==> config.mk <==
export PLATFORM = ihp-sg13g2
export DESIGN_NAME = qsn_pipe_flat
export DESIGN_NICKNAME = d
export VERILOG_FILES = /design/src/rtl/qsn_pkg.sv /design/src/rtl/qsn_pipe_if.sv /design/src/rtl/qsn_rot_stage.sv /design/src/rtl/qsn_pipe.sv /design/src/flat_wrapper.sv
export SDC_FILE = /design/constraint.sdc
export NUM_CORES = 1
export LEC_CHECK = 0
export ABC_CLOCK_PERIOD_IN_PS = 800
export BUFFER_PORTS_ARGS = -buffer_cell sg13g2_buf_2
export CAP_MARGIN = 20
export CORE_MARGIN = 25
export CORE_UTILIZATION = 50
export CTS_CLUSTER_SIZE = 7
export DETAILED_ROUTE_END_ITERATION = 6
export PLACE_DENSITY = 0.77
export SETUP_SLACK_MARGIN = 0.4
export SLEW_MARGIN = 30
export SYNTH_ARGS = -nofsm -noshare
export SYNTH_HDL_FRONTEND = slang
export SYNTH_SLANG_ARGS = --single-unit
==> constraint.sdc <==
create_clock -name clk -period 0.8 [get_ports clk]
set_input_delay 0 -clock clk [delete_from_list [all_inputs] [get_ports clk]]
set_output_delay 0 -clock clk [all_outputs]
set_load 0.02 [all_outputs]
==> src/rtl/qsn_pkg.sv <==
// Shared types and helpers for the QSN cyclic-shift pipeline.
// QSN_PIPE_DIR_EN adds a per-beat direction bit to the sideband.
package qsn_pkg;

  // Widest shift supported (LIFT_Z up to 64).
  localparam int unsigned QSN_MAX_SHIFT_W = 6;

  typedef struct packed {
`ifdef QSN_PIPE_DIR_EN
    logic                       dir;
`endif
    logic [QSN_MAX_SHIFT_W-1:0] shift;
  } qsn_side_t;

  function automatic int unsigned qsn_shift_w(input int unsigned z);
    int unsigned w;
    w = 0;
    for (int unsigned k = 0; k < 32; k++) begin
      if ((32'd1 << k) < z) w = k + 1;
    end
    return w;
  endfunction

endpackage

==> src/rtl/qsn_pipe_if.sv <==
// Valid/ready beat interface for qsn_pipe (input and output channels).
// QSN_PIPE_DIR_EN adds in_dir to the input channel.
interface qsn_pipe_if #(
  parameter int unsigned LIFT_Z = 8,
  parameter int unsigned ELEM_W = 1
);
  localparam int unsigned SHIFT_W = qsn_pkg::qsn_shift_w(LIFT_Z);

  logic                       in_valid;
  logic                       in_ready;
  logic [LIFT_Z*ELEM_W-1:0]   in_data;
  logic [SHIFT_W-1:0]         in_shift;
`ifdef QSN_PIPE_DIR_EN
  logic                       in_dir;
`endif
  logic                       out_valid;
  logic                       out_ready;
  logic [LIFT_Z*ELEM_W-1:0]   out_data;

`ifdef QSN_PIPE_DIR_EN
  modport master (output in_valid, in_data, in_shift, in_dir, out_ready,
                  input  in_ready, out_valid, out_data);
  modport slave  (input  in_valid, in_data, in_shift, in_dir, out_ready,
                  output in_ready, out_valid, out_data);
`else
  modport master (output in_valid, in_data, in_shift, out_ready,
                  input  in_ready, out_valid, out_data);
  modport slave  (input  in_valid, in_data, in_shift, out_ready,
                  output in_ready, out_valid, out_data);
`endif

endinterface

==> src/rtl/qsn_rot_stage.sv <==
// One barrel stage: rotates by 2^STAGE_K elements when the beat's shift bit K is set,
// then registers data, sideband and valid. QSN_PIPE_DIR_EN enables inverse rotation.
module qsn_rot_stage
  import qsn_pkg::*;
#(
  parameter int unsigned LIFT_Z  = 8,
  parameter int unsigned ELEM_W  = 1,
  parameter int unsigned STAGE_K = 0
) (
  input  logic                     clk,
  input  logic                     rst_n,
  input  logic                     i_adv,
  input  logic                     i_valid,
  input  logic [LIFT_Z*ELEM_W-1:0] i_data,
  input  qsn_side_t                i_side,
  output logic                     o_valid,
  output logic [LIFT_Z*ELEM_W-1:0] o_data,
  output qsn_side_t                o_side
);
  localparam int unsigned AMT = 32'd1 << STAGE_K;

  logic [LIFT_Z*ELEM_W-1:0] w_rot;
  logic [LIFT_Z*ELEM_W-1:0] r_data;
  qsn_side_t                r_side;
  logic                     r_valid;

  always_comb begin
    w_rot = i_data;
    if (i_side.shift[STAGE_K]) begin
      for (int unsigned i = 0; i < LIFT_Z; i++) begin
`ifdef QSN_PIPE_DIR_EN
        w_rot[i*ELEM_W +: ELEM_W] = i_side.dir
          ? i_data[((i + LIFT_Z - AMT) % LIFT_Z)*ELEM_W +: ELEM_W]
          : i_data[((i + AMT) % LIFT_Z)*ELEM_W +: ELEM_W];
`else
        w_rot[i*ELEM_W +: ELEM_W] = i_data[((i + AMT) % LIFT_Z)*ELEM_W +: ELEM_W];
`endif
      end
    end
  end

  // Payload only loads on a valid beat; a bubble just clears the valid bit.
  always_ff @(posedge clk or negedge rst_n) begin
    if (!rst_n) begin
      r_valid <= 1'b0;
      r_data  <= '0;
      r_side  <= '0;
    end else if (i_adv) begin
      r_valid <= i_valid;
      if (i_valid) begin
        r_data <= w_rot;
        r_side <= i_side;
      end
    end
  end

  assign o_valid = r_valid;
  assign o_data  = r_data;
  assign o_side  = r_side;

endmodule

==> src/rtl/qsn_pipe.sv <==
// Pipelined QSN cyclic shifter: out element i = in element (i + shift) mod LIFT_Z.
// Define QSN_PIPE_DIR_EN to add per-beat in_dir (1 = inverse rotation).
module qsn_pipe
  import qsn_pkg::*;
#(
  parameter int unsigned LIFT_Z = 8,
  parameter int unsigned ELEM_W = 1
) (
  input  logic       clk,
  input  logic       rst_n,
  qsn_pipe_if.slave  bus
);
  localparam int unsigned SHIFT_W = qsn_shift_w(LIFT_Z);
  localparam int unsigned DATA_W  = LIFT_Z * ELEM_W;

  logic              w_adv;
  qsn_side_t         w_side_in;
  logic [SHIFT_W-1:0] w_valid;
  logic [DATA_W-1:0] w_data [SHIFT_W];
  qsn_side_t         w_side [SHIFT_W];

  always_comb begin
    w_side_in       = '0;
    w_side_in.shift = QSN_MAX_SHIFT_W'(bus.in_shift);
`ifdef QSN_PIPE_DIR_EN
    w_side_in.dir   = bus.in_dir;
`endif
  end

  // Global advance: everything moves unless the last stage holds an unaccepted beat,
  // which also lets bubbles collapse whenever the output is not stalled.
  assign w_adv = !(w_valid[SHIFT_W-1] && !bus.out_ready);

  for (genvar k = 0; k < SHIFT_W; k++) begin : g_stage
    if (k == 0) begin : g_first
      qsn_rot_stage #(.LIFT_Z(LIFT_Z), .ELEM_W(ELEM_W), .STAGE_K(0)) u_stage (
        .clk     (clk),
        .rst_n   (rst_n),
        .i_adv   (w_adv),
        .i_valid (bus.in_valid),
        .i_data  (bus.in_data),
        .i_side  (w_side_in),
        .o_valid (w_valid[k]),
        .o_data  (w_data[k]),
        .o_side  (w_side[k])
      );
    end else begin : g_next
      qsn_rot_stage #(.LIFT_Z(LIFT_Z), .ELEM_W(ELEM_W), .STAGE_K(k)) u_stage (
        .clk     (clk),
        .rst_n   (rst_n),
        .i_adv   (w_adv),
        .i_valid (w_valid[k-1]),
        .i_data  (w_data[k-1]),
        .i_side  (w_side[k-1]),
        .o_valid (w_valid[k]),
        .o_data  (w_data[k]),
        .o_side  (w_side[k])
      );
    end
  end

  assign bus.in_ready  = w_adv;
  assign bus.out_valid = w_valid[SHIFT_W-1];
  assign bus.out_data  = w_data[SHIFT_W-1];

endmodule

==> src/flat_wrapper.sv <==
// flat-port wrapper written by rule: the top's interface ports become plain ports
module qsn_pipe_flat import qsn_pkg::*;
#(
  parameter int unsigned LIFT_Z = 8,
  parameter int unsigned ELEM_W = 1
)
  (clk, rst_n, bus_in_valid, bus_in_data, bus_in_shift, bus_out_ready, bus_in_ready, bus_out_valid, bus_out_data);
  qsn_pipe_if #(.LIFT_Z(LIFT_Z), .ELEM_W(ELEM_W)) bus_i ();
  input  logic clk;
  input  logic rst_n;
  input wire logic [$bits(bus_i.in_valid)-1:0] bus_in_valid;
  input wire logic [$bits(bus_i.in_data)-1:0] bus_in_data;
  input wire logic [$bits(bus_i.in_shift)-1:0] bus_in_shift;
  input wire logic [$bits(bus_i.out_ready)-1:0] bus_out_ready;
  output wire logic [$bits(bus_i.in_ready)-1:0] bus_in_ready;
  output wire logic [$bits(bus_i.out_valid)-1:0] bus_out_valid;
  output wire logic [$bits(bus_i.out_data)-1:0] bus_out_data;
  assign bus_i.in_valid = bus_in_valid;
  assign bus_i.in_data = bus_in_data;
  assign bus_i.in_shift = bus_in_shift;
  assign bus_i.out_ready = bus_out_ready;
  assign bus_in_ready = bus_i.in_ready;
  assign bus_out_valid = bus_i.out_valid;
  assign bus_out_data = bus_i.out_data;
  qsn_pipe #(.LIFT_Z(LIFT_Z), .ELEM_W(ELEM_W)) u_core (.clk(clk), .rst_n(rst_n), .bus(bus_i));
endmodule
==> ihp-sg13g2_excerpts/config.mk <==
# Some lines of ihp-sg13g2/config.mk
# A value set with ?= is a default, which the design's own settings replace.
export DONT_USE_CELLS += \
sg13g2_lgcp_1 \
sg13g2_sighold \
sg13g2_slgcp_1 \
sg13g2_dfrbp_2
export CORE_MARGIN ?= 17.5
export PLACE_DENSITY ?= 0.65
export MIN_ROUTING_LAYER    ?= Metal2
export MAX_ROUTING_LAYER    ?= Metal5
==> ihp-sg13g2_excerpts/tech.lef <==
# Some lines of ihp-sg13g2/lef/sg13g2_tech.lef
LAYER Metal1
  TYPE ROUTING ;
  DIRECTION HORIZONTAL ;
  PITCH 0.42 ;
  WIDTH 0.16 ;
END Metal1
LAYER Metal2
  TYPE ROUTING ;
  DIRECTION VERTICAL ;
  PITCH 0.48 ;
  WIDTH 0.20 ;
END Metal2
LAYER Metal3
  TYPE ROUTING ;
  DIRECTION HORIZONTAL ;
  PITCH 0.42 ;
  WIDTH 0.20 ;
END Metal3
LAYER Metal4
  TYPE ROUTING ;
  DIRECTION VERTICAL ;
  PITCH 0.48 ;
  WIDTH 0.20 ;
END Metal4
LAYER Metal5
  TYPE ROUTING ;
  DIRECTION HORIZONTAL ;
  PITCH 0.42 ;
  WIDTH 0.20 ;
END Metal5
# Some lines of ihp-sg13g2/lef/sg13g2_stdcell.lef
SITE CoreSite
  CLASS CORE ;
  SIZE 0.48 BY 3.78 ;
END CoreSite
==> ihp-sg13g2_excerpts/setRC.tcl <==
# Some lines of ihp-sg13g2/setRC.tcl
# kohm/um and pF/um, for estimates until the routed wires are extracted.
set_layer_rc -layer Metal2 -resistance 2.53519E-03 -capacitance 1.69121E-04
set_layer_rc -layer Metal3 -resistance 1.54329E-03 -capacitance 1.82832E-04
set_layer_rc -layer Metal4 -resistance 6.31424E-04 -capacitance 1.66454E-04
set_layer_rc -layer Metal5 -resistance 6.84051E-04 -capacitance 8.57431E-05
set_wire_rc -signal -resistance 2.07259E-03 -capacitance 1.73072E-04
set_wire_rc -clock -resistance 2.48603E-03 -capacitance 1.44812E-04
==> ihp-sg13g2_excerpts/cells.lib <==
/* Excerpt of the cell library that the flow read, with its values unchanged. Cells: for some kinds
   of gate, the type with the most total area after synthesis of run 1. Some cells of the worst
   setup path after synthesis of run 1 are included. Delay tables are given for some arcs of that
   path. Where several tables fit an arc's edges, the slowest sets its delay; tables that set no
   delay on this path are left out. Further tables are examples, with their first few index points
   only. Everything else is left out. */
/* ihp-sg13g2/lib/sg13g2_stdcell_typ_1p20V_25C.lib */
library (sg13g2_stdcell_typ_1p20V_25C) {
  delay_model : table_lookup;
  capacitive_load_unit (1,pf);
  leakage_power_unit : "1pW";
  time_unit : "1ns";
  voltage_unit : "1V";
  nom_temperature : 25;
  nom_voltage : 1.2;
  operating_conditions (sg13g2_stdcell_typ_1p20V_25C) {
    process : 1;
    temperature : 25;
    voltage : 1.2;
  }
  lu_table_template (TIMING_DELAY_7x7ds1) {
    variable_1 : input_net_transition;
    variable_2 : total_output_net_capacitance;
  }
  power_lut_template (passive_POWER_7x1ds1) {
    variable_1 : input_transition_time;
  }
  cell (sg13g2_buf_8) {
    area : 23.5872;
    cell_leakage_power : 692.69;
    pin (X) {
      direction : "output";
      function : "A";
      max_capacitance : 2.4;
    }
    pin (A) {
      direction : "input";
      capacitance : 0.00856578;
      rise_capacitance : 0.00870885;
      fall_capacitance : 0.00842272;
    }
  }
  cell (sg13g2_dfrbpq_1) {
    area : 48.9888;
    cell_leakage_power : 510.516;
    pin (Q) {
      direction : "output";
      function : "IQ";
      max_capacitance : 0.3;
      timing () {
        related_pin : "CLK";
        timing_sense : non_unate;
        timing_type : rising_edge;
        cell_rise (TIMING_DELAY_7x7ds1) {
          index_1 ("0.0186, 0.0966, 0.174, 0.3294, 0.6408, 1.263, 2.5074");
          index_2 ("0.001, 0.0234, 0.039, 0.0648, 0.108, 0.18, 0.3");
          values ( \
            "0.156312, 0.221556, 0.264872, 0.336742, 0.456284, 0.655461, 0.98727", \
            "0.193883, 0.259702, 0.303134, 0.374646, 0.494267, 0.693571, 1.02603", \
            "0.219552, 0.28525, 0.328671, 0.400172, 0.519756, 0.718981, 1.05283", \
            "0.258003, 0.323679, 0.367198, 0.438686, 0.558207, 0.75734, 1.0894", \
            "0.313349, 0.378983, 0.422406, 0.494019, 0.613563, 0.812697, 1.14462", \
            "0.389671, 0.455303, 0.498808, 0.570266, 0.689911, 0.889149, 1.22102", \
            "0.492522, 0.55849, 0.601935, 0.673454, 0.793027, 0.992345, 1.32417" \
          );
        }
      }
    }
    pin (CLK) {
      direction : "input";
      capacitance : 0.00276968;
      rise_capacitance : 0.00296935;
      fall_capacitance : 0.00253673;
      internal_power () {
        rise_power (passive_POWER_7x1ds1) {
          index_1 ("0.0186, 0.0966");
          values ( \
            "0.0110468, 0.0106605" \
          );
        }
      }
    }
    pin (D) {
      direction : "input";
      capacitance : 0.00141962;
      rise_capacitance : 0.00140953;
      fall_capacitance : 0.00142972;
    }
    pin (RESET_B) {
      direction : "input";
      capacitance : 0.00508666;
      rise_capacitance : 0.00509659;
      fall_capacitance : 0.00507838;
    }
    ff (IQ,IQN) {
      clear : "RESET_B'";
      clocked_on : "CLK";
      next_state : "D";
    }
  }
  cell (sg13g2_mux2_1) {
    area : 18.144;
    cell_leakage_power : 246.339;
    pin (X) {
      direction : "output";
      function : "(!S*A0)+(S*A1)";
      max_capacitance : 0.3;
      timing () {
        related_pin : "S";
        timing_sense : negative_unate;
        timing_type : combinational;
        when : "(A0 * !A1)";
        cell_fall (TIMING_DELAY_7x7ds1) {
          index_1 ("0.0186, 0.0966, 0.174, 0.3294, 0.6408, 1.263, 2.5074");
          index_2 ("0.001, 0.0234, 0.039, 0.0648, 0.108, 0.18, 0.3");
          values ( \
            "0.138607, 0.204684, 0.240811, 0.299048, 0.395457, 0.555442, 0.821987", \
            "0.171992, 0.237997, 0.274246, 0.332492, 0.428918, 0.58914, 0.855724", \
            "0.193266, 0.259153, 0.295551, 0.353757, 0.450214, 0.610351, 0.876965", \
            "0.223782, 0.289763, 0.326061, 0.384371, 0.480781, 0.640974, 0.90745", \
            "0.268417, 0.334422, 0.370815, 0.429111, 0.525507, 0.685743, 0.952196", \
            "0.330238, 0.396961, 0.433315, 0.491585, 0.588106, 0.748273, 1.01484", \
            "0.412935, 0.481315, 0.517845, 0.576458, 0.672935, 0.833431, 1.0999" \
          );
        }
      }
    }
    pin (A0) {
      direction : "input";
      capacitance : 0.00278055;
      rise_capacitance : 0.00282301;
      fall_capacitance : 0.00273808;
    }
    pin (A1) {
      direction : "input";
      capacitance : 0.00288461;
      rise_capacitance : 0.0029269;
      fall_capacitance : 0.00284232;
    }
    pin (S) {
      direction : "input";
      capacitance : 0.00505031;
      rise_capacitance : 0.00509659;
      fall_capacitance : 0.00500403;
    }
  }
  cell (sg13g2_nand2_2) {
    area : 10.8864;
    cell_leakage_power : 160.595;
    pin (Y) {
      direction : "output";
      function : "!(A*B)";
      max_capacitance : 0.6;
    }
    pin (A) {
      direction : "input";
      capacitance : 0.00559162;
      rise_capacitance : 0.00568422;
      fall_capacitance : 0.00549903;
    }
    pin (B) {
      direction : "input";
      capacitance : 0.00571313;
      rise_capacitance : 0.00595231;
      fall_capacitance : 0.00547395;
    }
  }
  cell (sg13g2_nand2b_2) {
    area : 14.5152;
    pin (Y) {
      direction : "output";
      function : "!(!A_N*B)";
      max_capacitance : 0.6;
      timing () {
        related_pin : "B";
        timing_sense : negative_unate;
        timing_type : combinational;
        cell_fall (TIMING_DELAY_7x7ds1) {
          index_1 ("0.0186, 0.0966, 0.174, 0.3294, 0.6408, 1.263, 2.5074");
          index_2 ("0.001, 0.0468, 0.078, 0.1296, 0.216, 0.36, 0.6");
          values ( \
            "0.0274965, 0.129096, 0.195818, 0.305778, 0.489816, 0.795967, 1.30659", \
            "0.0485484, 0.170376, 0.237851, 0.348011, 0.532262, 0.838785, 1.34963", \
            "0.0602434, 0.206255, 0.277839, 0.389677, 0.573805, 0.880281, 1.39175", \
            "0.0761152, 0.262702, 0.346226, 0.467526, 0.655995, 0.963397, 1.47363", \
            "0.099079, 0.347005, 0.453088, 0.598841, 0.810331, 1.13004, 1.64208", \
            "0.131598, 0.468002, 0.607383, 0.796731, 1.05601, 1.42521, 1.97253", \
            "0.178514, 0.631787, 0.824381, 1.07649, 1.41881, 1.88333, 2.53376" \
          );
        }
      }
    }
    pin (A_N) {
      direction : "input";
      capacitance : 0.00219968;
      rise_capacitance : 0.00223209;
      fall_capacitance : 0.00216728;
    }
    pin (B) {
      direction : "input";
      capacitance : 0.00561566;
      rise_capacitance : 0.00570838;
      fall_capacitance : 0.00552294;
    }
  }
}
# == Cells and area after synthesis of run 1, for the excerpt's cell types ==
# synth_cell_usage
lib_cell,n,total_area_um2
dfrbpq_1,30,1469.7
mux2_1,51,925.3
buf_8,2,47.2
nand2_2,3,32.7
nand2b_2,1,14.5
types not in the excerpt (5),8,61.7
total,95,2551.0

# == Slew, load and delay along the worst setup path after synthesis of run 1 ==
# No wires, ideal clock.
# synth_path_start
path_type,reg2reg
launch_clock_arrival_ns,0.0000
# synth_path_arcs
lib_cell,arc,edge_in_out,in_slew_ns,fanout,load_cap_pF,arc_delay_ns
dfrbpq_1,CLK to Q,rise to rise,0.0000,2,0.0257,0.2189
nand2b_2,B to Y,rise to fall,0.1124,7,0.0456,0.1743
nand2_2,B to Y,fall to rise,0.1530,2,0.0138,0.0860
buf_8,A to X,rise to rise,0.0648,10,0.0492,0.0973
mux2_1,S to X,rise to fall,0.0395,1,0.0014,0.1488
# synth_capture
arrival_ns,0.7253
t_required_ns,0.6779
setup_slack_ns,-0.0474

==> flow_summary.toml, run 1 <==
[logic_synthesis]
avgSynthCellArea_um2 = 26.85
yosysWarnings = 1
synth_area_um2 = 2551
ys_ff_latch = 30
synthCells = 95
yosysSeqAreaShare = 0.5761
synth_cell_types = 10
syn_nets = 110

[detailed_routing]
dr.pass1.iters = 4
drc_errors = 0
dr_wl_metal3_um = 1576
routed.top_layer = "Metal4"
viasPerCell = 5.450
wl_metal4_um = 50
wl_um = 3700
drt-initial-drc-count = 27
wl_per_cell_um = 24.50
metal2Wirelength_um = 2073
ant_nets = 0
vias = 823

[critical_path]
r2r_cells = 4
r2r_end = "u_core.g_stage[0].g_first.u_stage.o_data[7]$_DFFE_PN0P_"
arrival_ps = 810
critical_path_class = "reg2reg"
crit_path_max_incr_delay_ps = 190
crit_slowest_cell = "dfrbpq_2"
critPathLaunchType = "flop"
worstSetupEndpointType = "flop"
required_ps = 900
crit_family = "flip-flops"
worstPathMaxFanout = 8
reg2reg_from = "u_core.g_stage[2].g_next.u_stage.o_valid$_DFFE_PN0N_"
crit_chain = "nand2b_2 -> nand2_2 -> buf_8 -> mux2_1"
r2r_slack_ps = 90
worst-path-buf-inv = 1

[global_routing]
antenna_found_initial = 0
grt_pass1_wl_um = 5803
grt_pass1_vias = 913
overflow = 0
track_usage = 0.03848
grt_max_degree = 9

[outcome]
status = "finished, violations left"
violations = "negative hold slack"

[worst_hold_path]
min_path_type = "in2reg"
min_to = "u_core.g_stage[0].g_first.u_stage.o_side[2]$_DFFE_PN0P_"
hold_path_depth = 2
hp-start = "bus_in_shift[2]"

[die]
tap_cells = 0
dieWidth_um = 121.4
boundaryPins = 25
die_h_um = 121.4
start_util = 0.5314
dieArea_um2 = 14750
core_um2 = 4801
fp-row-count = 18

[placed_design]
io_buffers = 24
dp.cells = 123
dpl.hpwl_um = 2946
gp_congestion = 0.5387
dpl-instance-area_um2 = 2823

[cells_and_area]
mostFrequentLayoutCells = "mux2_1 (51), buf_2 (20), dfrbpq_1 (20)"
finalInstanceArea_um2 = 3250
diodes = 0
drive_above_1_share = 0.3709
layout.nets = 161
finalNonFillerCells = 151
area_growth_pct = 27.38
layout_commonest_cell = "mux2_1"

[timing]
slew_headroom = 0.9200
fin_crit_sh = 0.8908
setup_viol = 0
worstMarginPinSlew_ps = 200.5
maxSlewViolCount = 0
clock_skew_ps = 3.645
tns_ps = 0
timing_hold_violations_final = 2
finalCriticalPeriod_ps = 712.7
rsz0062_at_grt = "yes"
whs_ps = -17.10
fmax_mhz = 1403
fanout_violations = 0

[clock_network]
cts_buffer_depth = 2
h-tree-depth = 3
clock_latency_ps = 210
cts_sinks = 30
cts-root-buf = "buf_4"
cts_tree = "done"
clkTransAtPathRegs_ps = 40
cts_buffers = 9

[power_and_ir_drop]
ir_worst_vdd_v = 0.006269
powerDensity_nw_per_um2 = 1829
power.leakage_nw = 126.2

[flow_run]
max-cap-violations = 0
==> cells by family after synthesis <==
group                  share of synthesized area
AOI/OAI and AO/OA                       0.007112
buffers and inverters                    0.03272
DFF                                       0.5761
muxes                                     0.3627
and+or+nand+nor                          0.02134
==> area by class of cell <==
cell class	instances	area (um2)
clock inverter	2	10.89
sequential	30	1488
clock buffer	14	166.9
fill	211	1551
inverter	2	10.89
multi-input combinational	58	997.9
timing repair buffer	45	575.2
==> where the power goes <==
| group | switching (mW) | internal (mW) |
|---|---|---|
| combinational | 0.579 | 1.33 |
| sequential | 0.286 | 2.90 |
| clock | 0.355 | 0.488 |
| total | 1.22 | 4.72 |
==> per-stage QoR <==
stage          hold slack (ps)    util  setup WS, ps  power (mW)
2_1_floorplan            97.01       -         11.26       4.205
3_3_place_gp             194.7  0.5881         70.93       4.604
3_5_place_dp             195.4  0.5881         47.87       4.661
4_1_cts                 -23.51  0.6731         72.42       5.986
5_1_grt                 -32.48  0.6769         39.95       6.243
6_report                -17.10  0.6769         87.33       5.944
==> metal layers <==
layer   up-vias  track usage
Metal1      466            -
Metal5        -            0
Metal4        0            0
Metal3        4      0.05664
Metal2      353       0.1026
==> worst reg2reg max path, stage by stage, from the launching register on <==
cell and delay (ps):
dfrbpq_2 190, nand2b_2 90, nand2_2 70, buf_8 90, mux2_1 160
==> repair_timing <==
action / 4_1_cts / 5_1_grt
setup buffers: 10 / 2
endpoints found under the setup margin: 40 / 40
resized for setup: 18 / 2
pin swaps: 3 / 1
hold endpoints to repair: 2 / 4
==> worst max-delay path by stage <==
stage                                                                   end                                                  from  cells past startpoint
floorplan           u_core.g_stage[0].g_first.u_stage.o_side[1]$_DFFE_PN0P_  u_core.g_stage[2].g_next.u_stage.o_valid$_DFFE_PN0N_                      4
global route                                                   bus_in_ready  u_core.g_stage[2].g_next.u_stage.o_valid$_DFFE_PN0N_                      3
global placement    u_core.g_stage[0].g_first.u_stage.o_data[7]$_DFFE_PN0P_  u_core.g_stage[2].g_next.u_stage.o_valid$_DFFE_PN0N_                      4
detailed placement  u_core.g_stage[0].g_first.u_stage.o_data[7]$_DFFE_PN0P_  u_core.g_stage[2].g_next.u_stage.o_valid$_DFFE_PN0N_                      4
finish              u_core.g_stage[0].g_first.u_stage.o_data[7]$_DFFE_PN0P_  u_core.g_stage[2].g_next.u_stage.o_valid$_DFFE_PN0N_                      4
CTS                 u_core.g_stage[0].g_first.u_stage.o_data[7]$_DFFE_PN0P_  u_core.g_stage[2].g_next.u_stage.o_valid$_DFFE_PN0N_                      4
==> sequential cells by signal, summed over array words and instances (netlist names) <==
name	flops
u_core.g_stage.g_next.u_stage.o_valid	2
u_core.g_stage.g_next.u_stage.o_side	1
u_core.g_stage.g_first.u_stage.o_valid	1
u_core.g_stage.g_next.u_stage.o_data	16
u_core.g_stage.g_first.u_stage.o_side	2
u_core.g_stage.g_first.u_stage.o_data	8
==> cells in the mapped netlist (all sizes together) <==
master,instances,share of area
nand2b,1,0.0057
mux2,51,0.36
inv,2,0.0043
o21ai,2,0.0071
buf,5,0.028
dfrbpq,30,0.58
nand2,4,0.016
No activity file was read; power rests on OpenSTA's default activity.
==> inputs of run 2 (changes only) <==
Settings changed: BUFFER_PORTS_ARGS -buffer_cell sg13g2_buf_2 to -buffer_cell sg13g2_buf_1, GPL_TIMING_DRIVEN from default to 0.
==> run 2 against run 1 <==
Against the previous run: the run still ends with negative hold slack unresolved; combinational power increased by 17%; sequential power hardly changed; first-iteration DRC count increased by 81%; count of clock-buffer cells in the layout unchanged.
==> flow_summary.toml, run 2 (synthesized netlist as in run 1, its figures left out) <==
[clock_network]
clkTransAtPathRegs_ps = 40
cts_buffer_depth = 2
h-tree-depth = 3
clock_latency_ps = 210
cts-root-buf = "buf_4"
cts_tree = "done"
cts_buffers = 9
cts_sinks = 30

[cells_and_area]
finalInstanceArea_um2 = 3466
largest_register_ffs = 16
fin_util = 0.7218
area_growth_pct = 35.85
finalNonFillerCells = 162
layout.nets = 172
layout_commonest_cell = "mux2_1"
fill_cells = 189
diodes = 0
mostFrequentLayoutCells = "mux2_1 (51), buf_1 (36), dfrbpq_1 (21)"
drive_above_1_share = 0.2901

[outcome]
status = "finished, violations left"
violations = "negative hold slack"

[global_routing]
track_usage = 0.04025
grt_pass1_wl_um = 6141
grt_max_degree = 9
antenna_found_initial = 0
overflow = 0
grt_pass1_vias = 911

[detailed_routing]
dr.pass1.iters = 4
wl_um = 4101
ant_nets = 0
wl_metal4_um = 31
dr_wl_metal3_um = 1648
vias = 884
viasPerCell = 5.457
drc_errors = 0
wl_per_cell_um = 25.31
drt-initial-drc-count = 49
metal2Wirelength_um = 2421

[timing]
layout_setup_ws_ps = 18.69
whs_ps = -25.21
setup_viol = 0
fin_crit_sh = 0.9766
timing_hold_violations_final = 2
maxSlewViolCount = 0
fanout_violations = 0
clock_skew_ps = 7.271
fmax_mhz = 1280
worstMarginPinSlew_ps = 229.2
finalCriticalPeriod_ps = 781.3
slew_headroom = 0.9086
rsz0062_at_grt = "yes"

[placed_design]
dpl-instance-area_um2 = 2785
io_buffers = 23
dp_slack_ps = -179.7
dp.cells = 127
dpl.hpwl_um = 3009
gp_congestion = 0.5604

[flow_run]
max-cap-violations = 0

[critical_path]
critPathLaunchType = "flop"
reg2reg_from = "u_core.g_stage[2].g_next.u_stage.o_valid$_DFFE_PN0N_"
required_ps = 890
worstSetupEndpointType = "flop"
r2r_slack_ps = 20
worstPathMaxFanout = 8
r2r_cells = 5
r2r_end = "u_core.g_stage[2].g_next.u_stage.o_data[1]$_DFFE_PN0P_"
critical_path_class = "reg2reg"
arrival_ps = 870

[die]
core_um2 = 4801
start_util = 0.5314
dieArea_um2 = 14750
fp-row-count = 18
die_h_um = 121.4
dieWidth_um = 121.4
tap_cells = 0
boundaryPins = 25

[power_and_ir_drop]
power.leakage_nw = 119.4
p_sw_frac = 0.2084
p_int_mw = 4.939
power_frac_comb = 0.357
seq_power_share = 0.508
p_total_mw = 6.239
ir_worst_vdd_v = 0.004620
p_clk_frac = 0.136
powerDensity_nw_per_um2 = 1800
switching_power_mw = 1.300

[worst_hold_path]
min_path_type = "in2reg"
min_to = "u_core.g_stage[0].g_first.u_stage.o_side[2]$_DFFE_PN0P_"
hp-start = "bus_in_shift[2]"
hold_path_depth = 2
## run 2: worst max path at each step
stage	cells past startpoint	end	startpoint	slack, ps
2_1_floorplan	4	u_core.g_stage[0].g_first.u_stage.o_side[1]$_DFFE_PN0P_	u_core.g_stage[2].g_next.u_stage.o_valid$_DFFE_PN0N_	10
3_3_place_gp	1	u_core.g_stage[2].g_next.u_stage.o_data[1]$_DFFE_PN0P_	rst_n	-100
3_5_place_dp	5	u_core.g_stage[0].g_first.u_stage.o_side[1]$_DFFE_PN0P_	u_core.g_stage[2].g_next.u_stage.o_valid$_DFFE_PN0N_	-180
4_1_cts	5	u_core.g_stage[2].g_next.u_stage.o_data[1]$_DFFE_PN0P_	u_core.g_stage[2].g_next.u_stage.o_valid$_DFFE_PN0N_	30
5_1_grt	5	u_core.g_stage[2].g_next.u_stage.o_data[1]$_DFFE_PN0P_	u_core.g_stage[2].g_next.u_stage.o_valid$_DFFE_PN0N_	-30
6_report	5	u_core.g_stage[2].g_next.u_stage.o_data[1]$_DFFE_PN0P_	u_core.g_stage[2].g_next.u_stage.o_valid$_DFFE_PN0N_	20
## run 2: per-stage QoR
stage               hold slack (ps)  TNS, ps
floorplan                     97.01        0
global placement              194.3    -2754
detailed placement            193.4    -2931
CTS                          -31.74        0
global route                 -30.75   -230.3
finish                       -25.21        0
## run 2: worst max-delay path: stages (launching register included)
cell and delay [ps]:
dfrbpq_2 190, nand2b_2 90, buf_2 100, nand2_2 40, buf_8 80, mux2_1 160
## run 2: power by group through the flow
stage	sequential [mW]	clock, mW	combinational (mW)
finish	3.17	0.846	2.23
global route	3.22	0.926	2.37
CTS	3.16	0.861	2.02
detailed placement	3.12	0	1.48
global placement	3.09	0	1.40
floorplan	3.18	0	1.03
## run 2: timing repair
item	CTS	global route
setup endpoints to repair	40	40
hold endpoints to repair	2	2
pin swaps	1	2
setup buffers	11	8
resized for setup	39	10
## run 2: layout make-up
type	instances	area, um2	share of cell area
Buffer	5	74.39	0.02147
Clock buffer	14	166.9	0.04817
Clock inverter	2	10.89	0.003141
Inverter	2	10.89	0.003141
Multi-Input combinational cell	58	997.9	0.2880
Sequential cell	30	1486	0.4288
Timing Repair Buffer	51	718.5	0.2073
## run 2: layer usage
| layer | share of wire | global-route usage |
|---|---|---|
| Metal5 | 0 | 0 |
| Metal3 | 0.40 | 0.05838 |
| Metal4 | 0.0076 | 0 |
| Metal2 | 0.59 | 0.1085 |
==> inputs of run 3 (changes only) <==
Settings changed: RECOVER_POWER from default to 100.
==> run 3 against run 2 <==
Against the previous run: the flow still finishes with violations (negative hold slack); non-clock buffer count stayed put; largest cell class unchanged; design area decreased by 0.31%; largest power group unchanged; fmax barely moved; sequential power is essentially flat; count of clock-buffer cells in the layout stayed put.
==> flow_summary.toml, run 3 (synthesized netlist as in run 1, its figures left out) <==
[outcome]
status = "finished, violations left"
violations = "negative hold slack"

[clock_network]
clkTransAtPathRegs_ps = 40
cts_buffers = 9
cts-root-buf = "buf_4"
cts_tree = "done"
cts_sinks = 30
clock_latency_ps = 210
h-tree-depth = 3
cts_buffer_depth = 2

[critical_path]
worstPathMaxFanout = 8
reg2reg_from = "u_core.g_stage[2].g_next.u_stage.o_valid$_DFFE_PN0N_"
arrival_ps = 870
r2r_end = "u_core.g_stage[2].g_next.u_stage.o_data[1]$_DFFE_PN0P_"
r2r_cells = 5
r2r_slack_ps = 20
crit_path_max_incr_delay_ps = 190
critPathLaunchType = "flop"
worstSetupEndpointType = "flop"
crit_chain = "nand2b_2 -> buf_2 -> nand2_2 -> buf_8 -> mux2_1"
crit_slowest_cell = "dfrbpq_2"
critical_path_class = "reg2reg"
required_ps = 890

[timing]
rsz0062_at_grt = "yes"
finalCriticalPeriod_ps = 781.3
fanout_violations = 0
worstMarginPinSlew_ps = 229.2
whs_ps = -25.23
setup_viol = 0
clock_skew_ps = 7.271
fmax_mhz = 1280
maxSlewViolCount = 0
slew_headroom = 0.9086
tns_ps = 0
timing_hold_violations_final = 2
fin_crit_sh = 0.9766

[detailed_routing]
dr.pass1.iters = 4
ant_nets = 0
wl_metal4_um = 31
drt-initial-drc-count = 49
wl_um = 4099
drc_errors = 0
dr_wl_metal3_um = 1648
metal2Wirelength_um = 2418
viasPerCell = 5.457
wl_per_cell_um = 25.30
vias = 884

[die]
die_h_um = 121.4
core_um2 = 4801
dieArea_um2 = 14750
start_util = 0.5314
tap_cells = 0
dieWidth_um = 121.4
fp-row-count = 18
boundaryPins = 25

[cells_and_area]
layout.nets = 172
layout_commonest_cell = "mux2_1"
largest_register_ffs = 16
finalNonFillerCells = 162
fin_util = 0.7196
mostFrequentLayoutCells = "mux2_1 (51), buf_1 (36), dfrbpq_1 (27)"
area_growth_pct = 35.42
fill_cells = 191
drive_above_1_share = 0.2531
diodes = 0

[global_routing]
track_usage = 0.04025
antenna_found_initial = 0
grt_max_degree = 9
grt_pass1_vias = 911
overflow = 0
grt_pass1_wl_um = 6141

[power_and_ir_drop]
p_sw_frac = 0.2092
ir_worst_vdd_v = 0.004617
p_int_mw = 4.908
powerDensity_nw_per_um2 = 1797
power.leakage_nw = 119.4
p_clk_frac = 0.136
seq_power_share = 0.506
switching_power_mw = 1.298
power_frac_comb = 0.358
p_total_mw = 6.206

[placed_design]
dpl.hpwl_um = 3009
dp.cells = 127
io_buffers = 23
gp_congestion = 0.5604

[worst_hold_path]
min_path_type = "in2reg"
hold_path_depth = 2
hp-start = "bus_in_shift[2]"
min_to = "u_core.g_stage[0].g_first.u_stage.o_side[2]$_DFFE_PN0P_"

[flow_run]
max-cap-violations = 0
[run 3: cell count changes in the layout (fill, tap and decap cells not counted)]
| cell | change |
|---|---|
| dfrbpq_1 | +6 |
| dfrbpq_2 | -6 |
[run 3: area by class of cell]
cell class / count / area, um2 / area share
Inverter: 2 / 10.89 / 0.003151
Clock buffer: 14 / 166.9 / 0.04832
Sequential cell: 30 / 1475 / 0.4270
Buffer: 5 / 74.39 / 0.02153
Multi-Input combinational cell: 58 / 997.9 / 0.2889
Clock inverter: 2 / 10.89 / 0.003151
Timing Repair Buffer: 51 / 718.5 / 0.2080
[run 3: how the worst max path moves through the flow]
stage | startpoint | endpoint | slack, ps
6_report | u_core.g_stage[2].g_next.u_stage.o_valid$_DFFE_PN0N_ | u_core.g_stage[2].g_next.u_stage.o_data[1]$_DFFE_PN0P_ | 20
5_1_grt | u_core.g_stage[2].g_next.u_stage.o_valid$_DFFE_PN0N_ | u_core.g_stage[2].g_next.u_stage.o_data[1]$_DFFE_PN0P_ | -30
4_1_cts | u_core.g_stage[2].g_next.u_stage.o_valid$_DFFE_PN0N_ | u_core.g_stage[2].g_next.u_stage.o_data[1]$_DFFE_PN0P_ | 30
3_5_place_dp | u_core.g_stage[2].g_next.u_stage.o_valid$_DFFE_PN0N_ | u_core.g_stage[0].g_first.u_stage.o_side[1]$_DFFE_PN0P_ | -180
3_3_place_gp | rst_n | u_core.g_stage[2].g_next.u_stage.o_data[1]$_DFFE_PN0P_ | -100
2_1_floorplan | u_core.g_stage[2].g_next.u_stage.o_valid$_DFFE_PN0N_ | u_core.g_stage[0].g_first.u_stage.o_side[1]$_DFFE_PN0P_ | 10
[run 3: worst max-delay path, delay by kind of cell, from the launching register on]
kind	cells	cell delay, ps
buffers and inverters	2	180
AND/OR/NAND/NOR	2	130
multiplexers	1	160
flip-flops	1	190
[run 3: metal layers]
layer,global-route usage,up-vias,share of wire
Metal1,-,495,-
Metal2,0.1085,379,0.59
Metal3,0.05838,10,0.40
Metal4,0,0,0.0076
Metal5,0,-,0
[run 3: what timing repair did]
action | CTS | global route
endpoints found under the hold margin | 2 | 2
setup buffers | 11 | 8
resized for setup | 39 | 10
pin swaps | 1 | 2
endpoints found under the setup margin | 40 | 40
[run 3: stage by stage]
| stage | setup WS, ps | area, um2 |
|---|---|---|
| 2_1_floorplan | 11.26 | 2553 |
| 3_3_place_gp | -95.42 | 2720 |
| 3_5_place_dp | -179.7 | 2785 |
| 4_1_cts | 26.95 | 3302 |
| 5_1_grt | -32.20 | 3455 |
| 6_report | 18.68 | 3455 |
[run 3: power by group through the flow]
stage / registers, mW / logic, mW / clock network, mW
detailed placement: 3.12 / 1.48 / 0
finish: 3.14 / 2.22 / 0.845
global placement: 3.09 / 1.40 / 0
floorplan: 3.18 / 1.03 / 0
global route: 3.20 / 2.37 / 0.926
CTS: 3.16 / 2.02 / 0.861
